## src/rtl/serial_arith_pkg.sv

```systemverilog
// serial_arith_pkg: shared FSM state type and width limits for bit-serial arithmetic
package serial_arith_pkg;
  typedef enum logic [1:0] {
    IDLE = 2'd0,
    RUN  = 2'd1,
    FIN  = 2'd2
  } state_t;
  localparam int MIN_WIDTH = 1;
  localparam int MAX_WIDTH = 64;
endpackage

```

## src/rtl/full_adder_cell.sv

```systemverilog
// full_adder_cell: combinational 1-bit full adder
module full_adder_cell (
  input  logic a,
  input  logic b,
  input  logic ci,
  output logic s,
  output logic co
);
  assign s  = a ^ b ^ ci;
  assign co = (a & b) | (ci & (a ^ b));
endmodule

```

## src/rtl/serial_adder.sv

```systemverilog
// serial_adder: WIDTH-bit add one bit per clock through a single full-adder cell
module serial_adder
  import serial_arith_pkg::*;
#(
  parameter int WIDTH = 8
) (
  input  logic             clk,
  input  logic             rst,
  input  logic             start,
  input  logic [WIDTH-1:0] a,
  input  logic [WIDTH-1:0] b,
  input  logic             cin,
  output logic             busy,
  output logic             done,
  output logic [WIDTH-1:0] s,
  output logic             cout
);
  localparam int CW = WIDTH > 1 ? $clog2(WIDTH) : 1;
  if (WIDTH < MIN_WIDTH || WIDTH > MAX_WIDTH) begin : g_bad_width
    $error("serial_adder: WIDTH %0d outside %0d..%0d", WIDTH, MIN_WIDTH, MAX_WIDTH);
  end
  state_t          state, state_nxt;
  logic [CW-1:0]   cnt;
  logic [WIDTH-1:0] sr_a, sr_b, res, res_nxt;
  logic            carry, fa_s, fa_co, accept, last;
  full_adder_cell u_fa (
    .a (sr_a[0]),
    .b (sr_b[0]),
    .ci(carry),
    .s (fa_s),
    .co(fa_co)
  );
  always_comb begin
    accept    = start && (state == IDLE || state == FIN);
    last      = cnt == CW'(WIDTH - 1);
    res_nxt   = WIDTH'({fa_s, res} >> 1);
    state_nxt = accept ? RUN : state == RUN ? (last ? FIN : RUN) : IDLE;
  end
  assign busy = state == RUN;
  assign done = state == FIN;
  always_ff @(posedge clk) begin
    if (rst) begin
      state <= IDLE;
      cnt   <= '0;
      carry <= 1'b0;
      sr_a  <= '0;
      sr_b  <= '0;
      res   <= '0;
      s     <= '0;
      cout  <= 1'b0;
    end else begin
      state <= state_nxt;
      if (accept) begin
        sr_a  <= a;
        sr_b  <= b;
        carry <= cin;
        cnt   <= '0;
      end else if (state == RUN) begin
        sr_a  <= sr_a >> 1;
        sr_b  <= sr_b >> 1;
        res   <= res_nxt;
        carry <= fa_co;
        cnt   <= cnt + CW'(1);
        // outputs move only on the final bit so S/COUT hold steady during RUN
        if (last) begin
          s    <= res_nxt;
          cout <= fa_co;
        end
      end
    end
  end
endmodule

```

## config.mk

```make
export PLATFORM = ihp-sg13g2
export DESIGN_NAME = serial_adder
export DESIGN_NICKNAME = d
export VERILOG_FILES = /design/src/rtl/serial_arith_pkg.sv /design/src/rtl/full_adder_cell.sv /design/src/rtl/serial_adder.sv
export SDC_FILE = /design/constraint.sdc
export NUM_CORES = 1
export LEC_CHECK = 0
export ABC_CLOCK_PERIOD_IN_PS = 1500
export BUFFER_PORTS_ARGS = -buffer_cell sg13g2_buf_2
export CAP_MARGIN = 20
export CORE_MARGIN = 25
export CORE_UTILIZATION = 61
export DETAILED_ROUTE_END_ITERATION = 16
export PLACE_DENSITY = 0.87
export REMOVE_ABC_BUFFERS = 1
export SETUP_SLACK_MARGIN = 0.05
export SYNTH_ARGS = -nofsm -noshare
export SYNTH_HDL_FRONTEND = slang
export SYNTH_HIERARCHICAL = 1
export SYNTH_SLANG_ARGS = --single-unit
```

## constraint.sdc

```tcl
create_clock -name clk -period 1.5 [get_ports clk]
set_clock_uncertainty 0.1 [all_clocks]
set_input_delay 0.45 -clock clk [delete_from_list [all_inputs] [get_ports clk]]
set_output_delay 0.45 -clock clk [all_outputs]
set_load 0.1 [all_outputs]
```

# --- Word-level counts from Yosys, hierarchy flattened ---
# Cells that the tools add are included.
op_classes:
  addsub: 1
  n_eq_ne: 3
  mux: 9
  n_bitwise: 7
  reduce_logical: 8
op_table:
  columns: ["op", "count"]
  rows:
  - ["$mux W8", 4]
  - ["$mux W1", 4]
  - ["$add A3 B1 Y3 const B", 1]
  - ["$eq A3 B3 Y1 const B", 1]
  - ["$reduce_and A3 Y1", 1]
  - ["$reduce_or A3 Y1", 1]
  - ["$and A1 B1 Y1", 2]
  - ["$eq A2 B1 Y1 const B", 1]
  - ["$eq A2 B2 Y1 const B", 1]
  - ["$logic_not A2 Y1", 1]
  - ["$mux W2", 1]
  - ["$not A1 Y1", 2]
  - ["$reduce_and A2 Y1", 1]
  - ["$reduce_bool A2 Y1", 1]
  - ["$reduce_or A2 Y1", 1]
  - ["$xor A1 B1 Y1", 2]
  - ["$logic_and A1 B1 Y1", 1]
  - ["$logic_or A1 B1 Y1", 1]
  - ["$or A1 B1 Y1", 1]
totals:
  regBits: 39
  out_inout_bits: 11
  word_cells: 37

# --- Depth between registers and ports, before layout ---
# Gate-level depths: netlist of run 1.
logic_depth:
  ltp_word: 5
  ltp_mapped: 5
  depth_no_buf: 4

# --- By module ---
# Netlist of run 1, hierarchy kept.
modules_own_cells:
  columns: ["mod", "instances", "cells_per_inst", "area_each_um2"]
  rows:
  - ["serial_adder", 1, 188, 3432.7]
  - ["full_adder_cell", 1, 5, 52.6]

# --- Worst setup path after synthesis of run 1 ---
# Ideal clock, no wire load.
synth_timing:
  path_kind: "reg2out"
  start: "reg state[1]"
  end: "out done"
  t_arrival_ns: 0.817
  setup_slack_ns: 0.133
  stages_incl_launch_ff: 2
  n_path_buf: 0
  cell_sequence: "dfrbpq_1 > nor2b_1"
synth_via:
  elab_chain_cells: 1
synth_rtl:
  columns: ["item", "line_no", "source"]
  rows:
  - ["start, declared", "serial_adder.sv:22", "state_t state, state_nxt;"]
  - ["start signal, assigned", "serial_adder.sv:52", "state <= state_nxt;"]
  - ["$eq A2 B2 Y1", "serial_adder.sv:40", "assign done = state == FIN;"]
  - ["end, declared", "serial_adder.sv:14", "output logic done,"]
# Every way passes these cells.

# --- Worst setup path after layout of run 1 ---
layout_timing:
  start: "reg state[0]"
  end: "out busy"
layout_via:
  elab_chain_cells: 1
layout_rtl:
  columns: ["item", "line_no", "source"]
  rows:
  - ["$eq A2 B1 Y1", "serial_adder.sv:39", "assign busy = state == RUN;"]
  - ["end, declared", "serial_adder.sv:13", "output logic busy,"]
# Every way passes these cells.

==> results by group, run 1 <==
Run
  • Max Cap Viol: 0

Synthesis
  • Sequential share of the synthesized area: 53.4%
  • Synth Register Bits: 38
  • Post-synth cell types: 27
  • Yosys top cell by area: dfrbpq_1
  • Most used flip-flop cell after synthesis: dfrbpq_1
  • Top-count cell post-synth: dfrbpq_1
  • Mapped Cells: 193
  • Synth top area share: 53.4%
  • Synth warn: 4
  • Syn_area_per_cell: 18.1 um2
  • Post-synth top cells: 38 x dfrbpq_1, 21 x nand2_1, 20 x a21oi_1, 20 x nor2b_1
  • Synth area leaders: dfrbpq_1 53%, mux2_1 6.8%, a21oi_1 5.2%
  • Mapped Area: 3490 um2

Place
  • Placed wire-length estimate: 4150 um
  • Placed inst area: 3950 um2
  • Port buffer count: 30
  • RD Place Congestion: 0.483

Power
  • Combinational Power Share: 8.4%
  • Psw: 0.000342 W
  • Power per cell area: 502 nW/um2
  • Pint: 0.00172 W
  • Sequential share of power: 69.7%
  • Clk pwr share: 21.8%
  • Peak VDD IR: 4.95 mV
  • Leak: 99.4 nW
  • Sw frac: 16.6%

Clock network
  • Clock Path Buffers: 2
  • Clk pin slew, worst setup/hold paths: 0.04 ns
  • CTS root buffer: buf_4
  • CTS tree: built
  • TritonCTS buffer count: 9
  • Worst-Skew Late Latency: 0.22 ns
  • Clock Sinks: 38
  • H-Tree Depth: 3

Floorplanning
  • Chip height: 126 um
  • Tap cell count: 0
  • # rows: 19
  • Die Footprint: 15800 um2
  • Io pins: 31
  • Initial Util: 64.8%
  • CORE AREA: 5380 um2
  • Die Wd: 126 um

Cells and area
  • Syn-to-layout area delta: 17.8%
  • Diode count: 0
  • Post-route cell area: 4100 um2
  • Filler cell count: 247
  • Layout cell share with drive strength beyond 1: 17.6%
  • Fin nets: 298

STA
  • Period utilisation layout: 89.9%
  • Max-fanout violation count: 0
  • Min Tclk post-route: 1.35 ns
  • Finish-stage setup viols: 0
  • Final Slew Violations: 0
  • Slew margin rel.: 91.0%
  • RSZ-0062 raised after global routing: no
  • Final setup TNS: 0 ns
  • Tightest Pin Transition: 0.225 ns
  • FMAX: 0.742 GHz
  • Endpoints failing hold: 0

Drt
  • Via count: 1419
  • Drt via density: 5.10
  • Residual DRC: 0
  • DRT Pass-1 Iters: 4
  • Avg WL per Cell: 19.0 um
  • 1st-iter DRT viols: 47
  • Final ANT Viol Nets: 0
  • Post-Route WL: 5280 um

Global routing
  • Total grt overflow: 0
  • Largest net degree at the start of global routing: 9
  • Initial antenna violation count: 0
  • First-pass GRT wire length: 8810 um
  • Total GRT Usage: 5.09%
  • Vias in the first global route: 1498

Setup path
  • CP max FO: 7
  • Req. time, crit path: 0.95 ns
  • Crit path capture type: output port
  • Crit path kind: flip-flop to output port
  • CP Launch Type: flip-flop
  • WP data arrival: 0.80 ns

Outcome
  • Status: completed

Worst hold path
  • Hold crit path type: flip-flop to flip-flop
-- placed cells by master (no fill, tap or decap), types with 4 or more instances in the layout --
cell / instances
a21oi_1: 20
buf_1: 20
buf_2: 29
buf_4: 10
dfrbpq_1: 38
inv_1: 14
mux2_1: 13
mux2_2: 4
nand2_1: 21
nand3_1: 4
nor2_1: 9
nor2b_1: 20
nor3_1: 9
o21ai_1: 13
tiehi: 38
-- through the flow --
stage / util, % / total power (W) / cells / setup slack [ns] / hold slack (ns)
floorplan: - / 0.00156 / 217 / 0.133 / 0.169
global placement: 73.4 / 0.00162 / 266 / 0.215 / 0.184
detailed placement: 73.4 / 0.00162 / 266 / 0.202 / 0.188
CTS: 76.2 / 0.00207 / 277 / 0.0732 / 0.199
global route: 76.3 / 0.00215 / 278 / 0.0587 / 0.219
finish: 76.3 / 0.00206 / 278 / 0.152 / 0.198
-- routing by layer --
layer | wire, um | GRT usage, %
Metal2 | 2660 | 11.9
Metal3 | 2500 | 8.78
Metal4 | 105 | 0
Metal5 | 7 | 0
-- cells by family (layout without fill, tap and decap cells) --
family	after synthesis	count (layout)	share of synthesized area [%]
and+or+nand+nor	68	68	16.6
AOI/OAI and AO/OA	39	39	10.8
DFF	38	38	53.4
buffers and inverters	26	74	8.33
muxes	17	17	9.06
xor gates and xnor gates	4	4	1.67
other	1	38	0.208
-- final cells by class --
| type | instances | area [um2] | share of cell area, % |
|---|---|---|---|
| tie cells | 38 | 276 | 6.72 |
| clock inverters | 2 | 10.9 | 0.265 |
| flip-flops and latches | 38 | 1860 | 45.4 |
| repair buffers | 50 | 423 | 10.3 |
| multi-input cells | 128 | 1330 | 32.3 |
| clock buffers | 9 | 131 | 3.18 |
| inverters | 13 | 76.2 | 1.86 |
-- state kept, by name, indices dropped and copies added, names as in the netlist --
register and cells:
s 8, sr_a 8, sr_b 8, res 7
cnt 3, state 2, carry 1, cout 1
-- worst max-delay path: stages (launching register included) --
cell      delay [ns]
dfrbpq_1        0.23
nand2b_2        0.10
inv_4           0.07
buf_4           0.17
-- path summary, 6_finish.rpt --
check / from / endpoint / slack [ns] / depth (start not counted)
setup / recovery: state[0]$_SDFF_PP0_ / busy / 0.15 / 3
hold / removal: sr_b[7]$_SDFFE_PP0P_ / sr_b[7]$_SDFFE_PP0P_ / 0.20 / 2
setup reg to reg: state[1]$_SDFF_PP0_ / sr_a[6]$_SDFFE_PP0P_ / 0.24 / 6
hold reg to reg: sr_b[7]$_SDFFE_PP0P_ / sr_b[7]$_SDFFE_PP0P_ / 0.20 / 2
-- power by group through the flow --
| stage | clock network, W | logic (W) | registers, W |
|---|---|---|---|
| 5_1_grt | 0.000518 | 0.000195 | 0.00144 |
| 2_1_floorplan | 0 | 0.000112 | 0.00145 |
| 6_report | 0.000450 | 0.000173 | 0.00144 |
| 3_3_place_gp | 0 | 0.000167 | 0.00145 |
| 3_5_place_dp | 0 | 0.000169 | 0.00145 |
| 4_1_cts | 0.000464 | 0.000172 | 0.00144 |
-- what timing repair did --
action,in CTS,in global routing
setup endpoints to repair,1,1
gates resized for setup,1,0
setup buffers,0,1
hold buffers,0,0
No activity file was read; power rests on OpenSTA's default activity.
==> run 2: changes to the inputs <==
--- a/config.mk
+++ b/config.mk
@@ -8,7 +8,7 @@
 export ABC_CLOCK_PERIOD_IN_PS = 1500
 export BUFFER_PORTS_ARGS = -buffer_cell sg13g2_buf_2
 export CAP_MARGIN = 20
-export CORE_MARGIN = 25
+export CORE_MARGIN = 17
 export CORE_UTILIZATION = 61
 export DETAILED_ROUTE_END_ITERATION = 16
 export PLACE_DENSITY = 0.87
==> results by group, run 2 (synthesis results as in run 1) <==
Setup path
  • Req. time, crit path: 0.95 ns (about the same)
  • Crit-path slowest cell: dfrbpq_1 (unchanged)
  • Crit path kind: flip-flop to output port (unchanged)
  • WP data arrival: 0.81 ns (was 0.80 ns)
  • Cells along the critical path: nand2b_2, inv_4, buf_4 (unchanged)
  • Max stage delay on crit path: 0.24 ns (was 0.23 ns)
  • CP Launch Type: flip-flop (unchanged)
  • CP max FO: 8 (was 7)
  • Crit path capture type: output port (unchanged)

Floorplanning
  • Die Wd: 110 um (was 126 um)
  • # rows: 19 (unchanged)
  • Die Footprint: 12000 um2 (was 15800 um2)
  • Initial Util: 64.8% (unchanged)
  • CORE AREA: 5380 um2 (unchanged)
  • Io pins: 31 (unchanged)
  • Tap cell count: 0 (unchanged)
  • Chip height: 110 um (was 126 um)

Run
  • Max Cap Viol: 0 (unchanged)

Clock network
  • Hold buffer count at CTS: 0 (unchanged)
  • CTS root buffer: buf_4 (unchanged)
  • TritonCTS buffer count: 9 (unchanged)
  • H-Tree Depth: 3 (unchanged)
  • Clock Sinks: 38 (unchanged)
  • CTS tree: built (unchanged)
  • Worst-Skew Late Latency: 0.23 ns (was 0.22 ns)
  • Clock Path Buffers: 2 (unchanged)
  • Clk pin slew, worst setup/hold paths: 0.04 ns (about the same)

Global routing
  • Largest net degree at the start of global routing: 9 (unchanged)
  • Vias in the first global route: 1506 (was 1498)
  • First-pass GRT wire length: 8860 um (was 8810 um)
  • Total grt overflow: 0 (unchanged)
  • Metal3 usage: 10.3% (was 8.78%)
  • Initial antenna violation count: 0 (unchanged)
  • Metal4 Usage GRT: 0% (unchanged)
  • Total GRT Usage: 6.82% (was 5.09%)
  • GRT busiest layer: Metal2 (unchanged)
  • Metal2 Track Usage GR: 17.9% (was 11.9%)

STA
  • Endpoints failing hold: 0 (unchanged)
  • Tightest Pin Transition: 0.241 ns (was 0.225 ns)
  • Setup WS post-layout: 0.143 ns (was 0.152 ns)
  • Final setup TNS: 0 ns (unchanged)
  • Min Tclk post-route: 1.36 ns (was 1.35 ns)
  • Max-fanout violation count: 0 (unchanged)
  • Period utilisation layout: 90.5% (was 89.9%)
  • Final Slew Violations: 0 (unchanged)
  • Slew margin rel.: 90.4% (was 91.0%)
  • Finish-stage setup viols: 0 (unchanged)
  • RSZ-0062 raised after global routing: no (unchanged)
  • FMAX: 0.737 GHz (was 0.742 GHz)

Cells and area
  • Final Core Density: 76.2% (was 76.3%)
  • Layout cell share with drive strength beyond 1: 18.5% (was 17.6%)
  • Syn-to-layout area delta: 17.6% (was 17.8%)
  • Most frequent cells in the layout: 38 x dfrbpq_1, 38 x tiehi, 30 x buf_2 (was 38 x dfrbpq_1, 38 x tiehi, 29 x buf_2)
  • Post-route cell area: 4100 um2 (about the same)
  • Seq. cell area: 1860 um2 (unchanged)
  • Diode count: 0 (unchanged)
  • Multi-input gate area: 1330 um2 (unchanged)
  • Fin nets: 296 (was 298)
  • Registers with the most flip-flops: s x8, sr_a x8, sr_b x8 (unchanged)
  • Filler cell count: 242 (was 247)

Place
  • Port buffer count: 30 (unchanged)
  • Placed inst area: 3940 um2 (was 3950 um2)
  • Placed wire-length estimate: 4050 um (was 4150 um)
  • Setup WS pre-CTS: 0.180 ns (was 0.202 ns)
  • RD Place Congestion: 0.501 (was 0.483)

Drt
  • 1st-iter DRT viols: 61 (was 47)
  • Residual DRC: 0 (unchanged)
  • Drt via density: 5.10 (about the same)
  • Via count: 1408 (was 1419)
  • Final ANT Viol Nets: 0 (unchanged)
  • DRT Pass-1 Iters: 4 (unchanged)
  • Post-Route WL: 5350 um (was 5280 um)
  • Avg WL per Cell: 19.4 um (was 19.0 um)

Power
  • Leak: 101 nW (was 99.4 nW)
  • Peak VDD IR: 3.17 mV (was 4.95 mV)
  • Power per cell area: 504 nW/um2 (was 502 nW/um2)

Outcome
  • Status: completed (unchanged)

Worst hold path
  • Hold crit path type: flip-flop to flip-flop (unchanged)
-- run 2: changes by cell type in the layout (fill, tap and decap cells not counted) --
cell / before / now
buf_1: 20 / 16
buf_2: 29 / 30
buf_4: 10 / 11
-- run 2: per-layer routing --
layer   share of wire [%]  up-vias  wire length, um
Metal1                  -      797                -
Metal2                 54      591             2920
Metal3                 43       20             2290
Metal4                2.7        0              142
Metal5                  0        -                0
-- run 2: through the flow --
step	cells	total power (W)	hold WS [ns]
5_1_grt	276	0.00214	0.227
4_1_cts	274	0.00207	0.208
3_5_place_dp	263	0.00163	0.196
2_1_floorplan	217	0.00156	0.169
3_3_place_gp	263	0.00162	0.184
6_report	276	0.00206	0.205
-- run 2: timing repair --
action                                  CTS  global route
endpoints found under the setup margin    1             1
setup buffers                             0             2
hold endpoints to repair                  0             0
resized for setup                         1             0
-- run 2: layout make-up --
cell class / count / share of cell area (%)
tie cells: 38 / 6.73
multi-input cells: 128 / 32.4
clock inverters: 2 / 0.266
repair buffers: 48 / 10.2
inverters: 13 / 1.86
clock buffers: 9 / 3.19
flip-flops and latches: 38 / 45.4
-- run 2: power by group --
part | switching, W | total, W | internal, W
combinational | 0.000104 | 0.000177 | 0.0000735
clock | 0.000225 | 0.000448 | 0.000224
sequential | 0.0000163 | 0.00144 | 0.00142
total | 0.000345 | 0.00206 | 0.00172
-- run 2: worst paths after layout --
path                            slack [ns]                 from  depth (start not counted)                  end
worst min register to register        0.20  res[7]$_SDFFE_PP0P_                          2  res[6]$_SDFFE_PP0P_
worst max register to register        0.18  state[0]$_SDFF_PP0_                          6    s[3]$_SDFFE_PP0P_
worst min-delay path                  0.20  res[7]$_SDFFE_PP0P_                          2  res[6]$_SDFFE_PP0P_
worst max-delay path                  0.14  state[0]$_SDFF_PP0_                          3                 busy
-- run 2: critical path: cells and delay by family, from the launching register on --
family | cells | cell delay [ns]
buffers and inverters | 2 | 0.24
DFF | 1 | 0.24
and+or+nand+nor | 1 | 0.10
==> run 3: changes to the inputs <==
--- a/config.mk
+++ b/config.mk
@@ -9,12 +9,11 @@
 export BUFFER_PORTS_ARGS = -buffer_cell sg13g2_buf_2
 export CAP_MARGIN = 20
 export CORE_MARGIN = 17
-export CORE_UTILIZATION = 61
+export CORE_UTILIZATION = 59
 export DETAILED_ROUTE_END_ITERATION = 16
-export PLACE_DENSITY = 0.87
+export PLACE_DENSITY = 0.86
 export REMOVE_ABC_BUFFERS = 1
 export SETUP_SLACK_MARGIN = 0.05
 export SYNTH_ARGS = -nofsm -noshare
 export SYNTH_HDL_FRONTEND = slang
-export SYNTH_HIERARCHICAL = 1
 export SYNTH_SLANG_ARGS = --single-unit
==> results by group, run 3 <==
Clock network
  • Clock Sinks: 38 (unchanged)
  • Worst-Skew Late Latency: 0.22 ns (was 0.23 ns)
  • Post-CTS Setup Bufs: 0 (unchanged)
  • CTS tree: built (unchanged)
  • Hold buffer count at CTS: 0 (unchanged)
  • Clk pin slew, worst setup/hold paths: 0.04 ns (about the same)
  • CTS resizes: 0 (was 1)
  • H-Tree Depth: 3 (unchanged)
  • Clock Path Buffers: 2 (unchanged)
  • CTS root buffer: buf_4 (unchanged)
  • TritonCTS buffer count: 9 (unchanged)

STA
  • FMAX: 0.733 GHz (was 0.737 GHz)
  • Min Tclk post-route: 1.36 ns (about the same)
  • RSZ-0062 raised after global routing: no (unchanged)
  • Min Hold Slack: 0.197 ns (was 0.205 ns)
  • Setup WS post-layout: 0.136 ns (was 0.143 ns)
  • Finish-stage setup viols: 0 (unchanged)
  • Final Slew Violations: 0 (unchanged)
  • Max-fanout violation count: 0 (unchanged)
  • Period utilisation layout: 90.9% (was 90.5%)
  • Endpoints failing hold: 0 (unchanged)
  • Slew margin rel.: 91.4% (was 90.4%)
  • Tightest Pin Transition: 0.215 ns (was 0.241 ns)

Global routing
  • Vias in the first global route: 1390 (was 1506)
  • Initial antenna violation count: 0 (unchanged)
  • Total GRT Usage: 7.01% (was 6.82%)
  • Largest net degree at the start of global routing: 9 (unchanged)
  • First-pass GRT wire length: 8470 um (was 8860 um)
  • Total grt overflow: 0 (unchanged)

Floorplanning
  • Chip height: 106 um (was 110 um)
  • Tap cell count: 0 (unchanged)
  • Io pins: 31 (unchanged)
  • Die Footprint: 11200 um2 (was 12000 um2)
  • Die Wd: 106 um (was 110 um)
  • # rows: 18 (was 19)
  • CORE AREA: 4870 um2 (was 5380 um2)
  • Initial Util: 62.9% (was 64.8%)

Setup path
  • WP data arrival: 0.81 ns (about the same)
  • Worst Setup SP: state[1]$_SDFF_PP0_ (was state[0]$_SDFF_PP0_)
  • Req. time, crit path: 0.95 ns (about the same)
  • R2R Setup Slk: 0.30 ns (was 0.18 ns)
  • CP Launch Type: flip-flop (unchanged)
  • Crit path kind: flip-flop to output port (unchanged)
  • Reg2reg path depth: 7 (was 6)
  • Reg2reg start: state[1]$_SDFF_PP0_ (was state[0]$_SDFF_PP0_)
  • Crit path capture type: output port (unchanged)
  • CP max FO: 4 (was 8)
  • R2r endpoint: carry$_SDFFE_PP0P_ (was s[3]$_SDFFE_PP0P_)

Synthesis
  • Mapped Area: 3060 um2 (was 3490 um2)
  • Synth area leaders: dfrbpq_1 61%, nand2_1 11%, a21oi_1 9.8% (was dfrbpq_1 53%, mux2_1 6.8%, a21oi_1 5.2%)
  • Synth Register Bits: 38 (unchanged)
  • Synth top area share: 60.8% (was 53.4%)
  • Mapped Cells: 171 (was 193)
  • Top-count cell post-synth: nand2_1 (was dfrbpq_1)
  • Post-synth cell types: 18 (was 27)
  • Syn_area_per_cell: 17.9 um2 (was 18.1 um2)
  • Most used flip-flop cell after synthesis: dfrbpq_1 (unchanged)
  • Post-synth top cells: 48 x nand2_1, 38 x dfrbpq_1, 33 x a21oi_1, 17 x a22oi_1 (was 38 x dfrbpq_1, 21 x nand2_1, 20 x a21oi_1, 20 x nor2b_1)
  • Synth warn: 1 (was 4)
  • Sequential share of the synthesized area: 60.8% (was 53.4%)
  • Yosys top cell by area: dfrbpq_1 (unchanged)

Place
  • DP Cell Count: 249 (was 263)
  • Placed wire-length estimate: 4020 um (was 4050 um)
  • Setup WS pre-CTS: 0.124 ns (was 0.180 ns)
  • RD Place Congestion: 0.483 (was 0.501)
  • Port buffer count: 30 (unchanged)
  • Placed inst area: 3650 um2 (was 3940 um2)

Drt
  • Drt via density: 5.30 (was 5.10)
  • DRT Pass-1 Iters: 4 (unchanged)
  • Avg WL per Cell: 19.8 um (was 19.4 um)
  • Residual DRC: 0 (unchanged)
  • Post-Route WL: 5160 um (was 5350 um)
  • Final ANT Viol Nets: 0 (unchanged)
  • Via count: 1377 (was 1408)
  • 1st-iter DRT viols: 94 (was 61)

Outcome
  • Status: completed (unchanged)

Worst hold path
  • Cells on Worst Hold Path: 2 (unchanged)
  • Hold path endpoint: s[0]$_SDFFE_PP0P_ (was res[6]$_SDFFE_PP0P_)
  • Hold crit path type: flip-flop to flip-flop (unchanged)
  • Hold Startpoint: res[1]$_SDFFE_PP0P_ (was res[7]$_SDFFE_PP0P_)

Cells and area
  • Diode count: 0 (unchanged)
  • Syn-to-layout area delta: 23.7% (was 17.6%)
  • Registers with the most flip-flops: s x8, sr_a x8, sr_b x8 (unchanged)
  • Post-Layout Cell Count: 260 (was 276)
  • Fin nets: 280 (was 296)
  • Layout cell share with drive strength beyond 1: 16.9% (was 18.5%)
  • Most frequent cells in the layout: 48 x nand2_1, 38 x dfrbpq_1, 38 x tiehi (was 38 x dfrbpq_1, 38 x tiehi, 30 x buf_2)
  • Commonest non-fill, non-tap cell in the layout: nand2_1
  • Post-route cell area: 3790 um2 (was 4100 um2)

Power
  • Peak VDD IR: 2.91 mV (was 3.17 mV)
  • Leak: 84.6 nW (was 101 nW)
  • Power per cell area: 528 nW/um2 (was 504 nW/um2)

Run
  • Max Cap Viol: 0 (unchanged)
run 3: cell types whose count changed after synthesis, moves of 3 or more:
cell / delta
inv_1: -12
o21ai_1: -13
nor2_1: -3
mux2_2: -4
a21oi_1: +13
mux2_1: -13
nor3_1: -6
a21oi_2: -3
a22oi_1: +14
nor2b_1: -18
nand2_1: +27
run 3: cells by family (layout without fill, tap and decap cells):
logic type                Yosys count  in the layout  share of synthesized area (%)
DFF                                38             38                           60.8
buffers and inverters              12             64                           4.44
and+or+nand+nor                    65             65                           16.4
AOI/OAI and AO/OA                  50             50                           15.8
xor gates and xnor gates            5              5                           2.37
other                               1             38                          0.237
run 3: metal layers:
metal   global-route usage (%)  up-vias  routed length, um
Metal1                       -      757                  -
Metal2                    20.3      600               3110
Metal3                    9.17       20               1950
Metal4                       0        0                106
Metal5                       0        -                  0
run 3: area by class of cell:
| type | instances | area, um2 |
|---|---|---|
| clock buffers | 9 | 131 |
| flip-flops and latches | 38 | 1860 |
| clock inverters | 2 | 10.9 |
| tie cells | 38 | 276 |
| multi-input cells | 120 | 1060 |
| inverters | 1 | 18.1 |
| fillers | 212 | 1080 |
| repair buffers | 52 | 434 |
run 3: worst max-delay path by stage:
stage / endpoint / slack [ns] / depth (start not counted)
6_report: busy / 0.14 / 3
5_1_grt: busy / 0.07 / 3
4_1_cts: busy / 0.12 / 3
3_5_place_dp: sr_a[2]$_SDFFE_PP0P_ / 0.12 / 6
3_3_place_gp: sr_a[3]$_SDFFE_PP0P_ / 0.18 / 6
2_1_floorplan: carry$_SDFFE_PP0P_ / -0.12 / 4
run 3: per-stage QoR:
stage | setup TNS, ns | total power [W] | utilization [%]
floorplan | -1.15 | 0.00151 | -
global placement | 0 | 0.00157 | 74.9
detailed placement | 0 | 0.00158 | 74.9
CTS | 0 | 0.00201 | 77.9
global route | 0 | 0.00207 | 77.9
finish | 0 | 0.00200 | 77.9
run 3: worst max-delay path, stage by stage, from the launching register on:
cell and delay, ns:
dfrbpq_1 0.18, nand2b_2 0.17, inv_8 0.04, buf_2 0.21
run 3: where the power goes:
group	internal, W	switching, W
Combinational	0.0000480	0.0000862
Clock	0.000223	0.000215
Sequential	0.00141	0.0000157
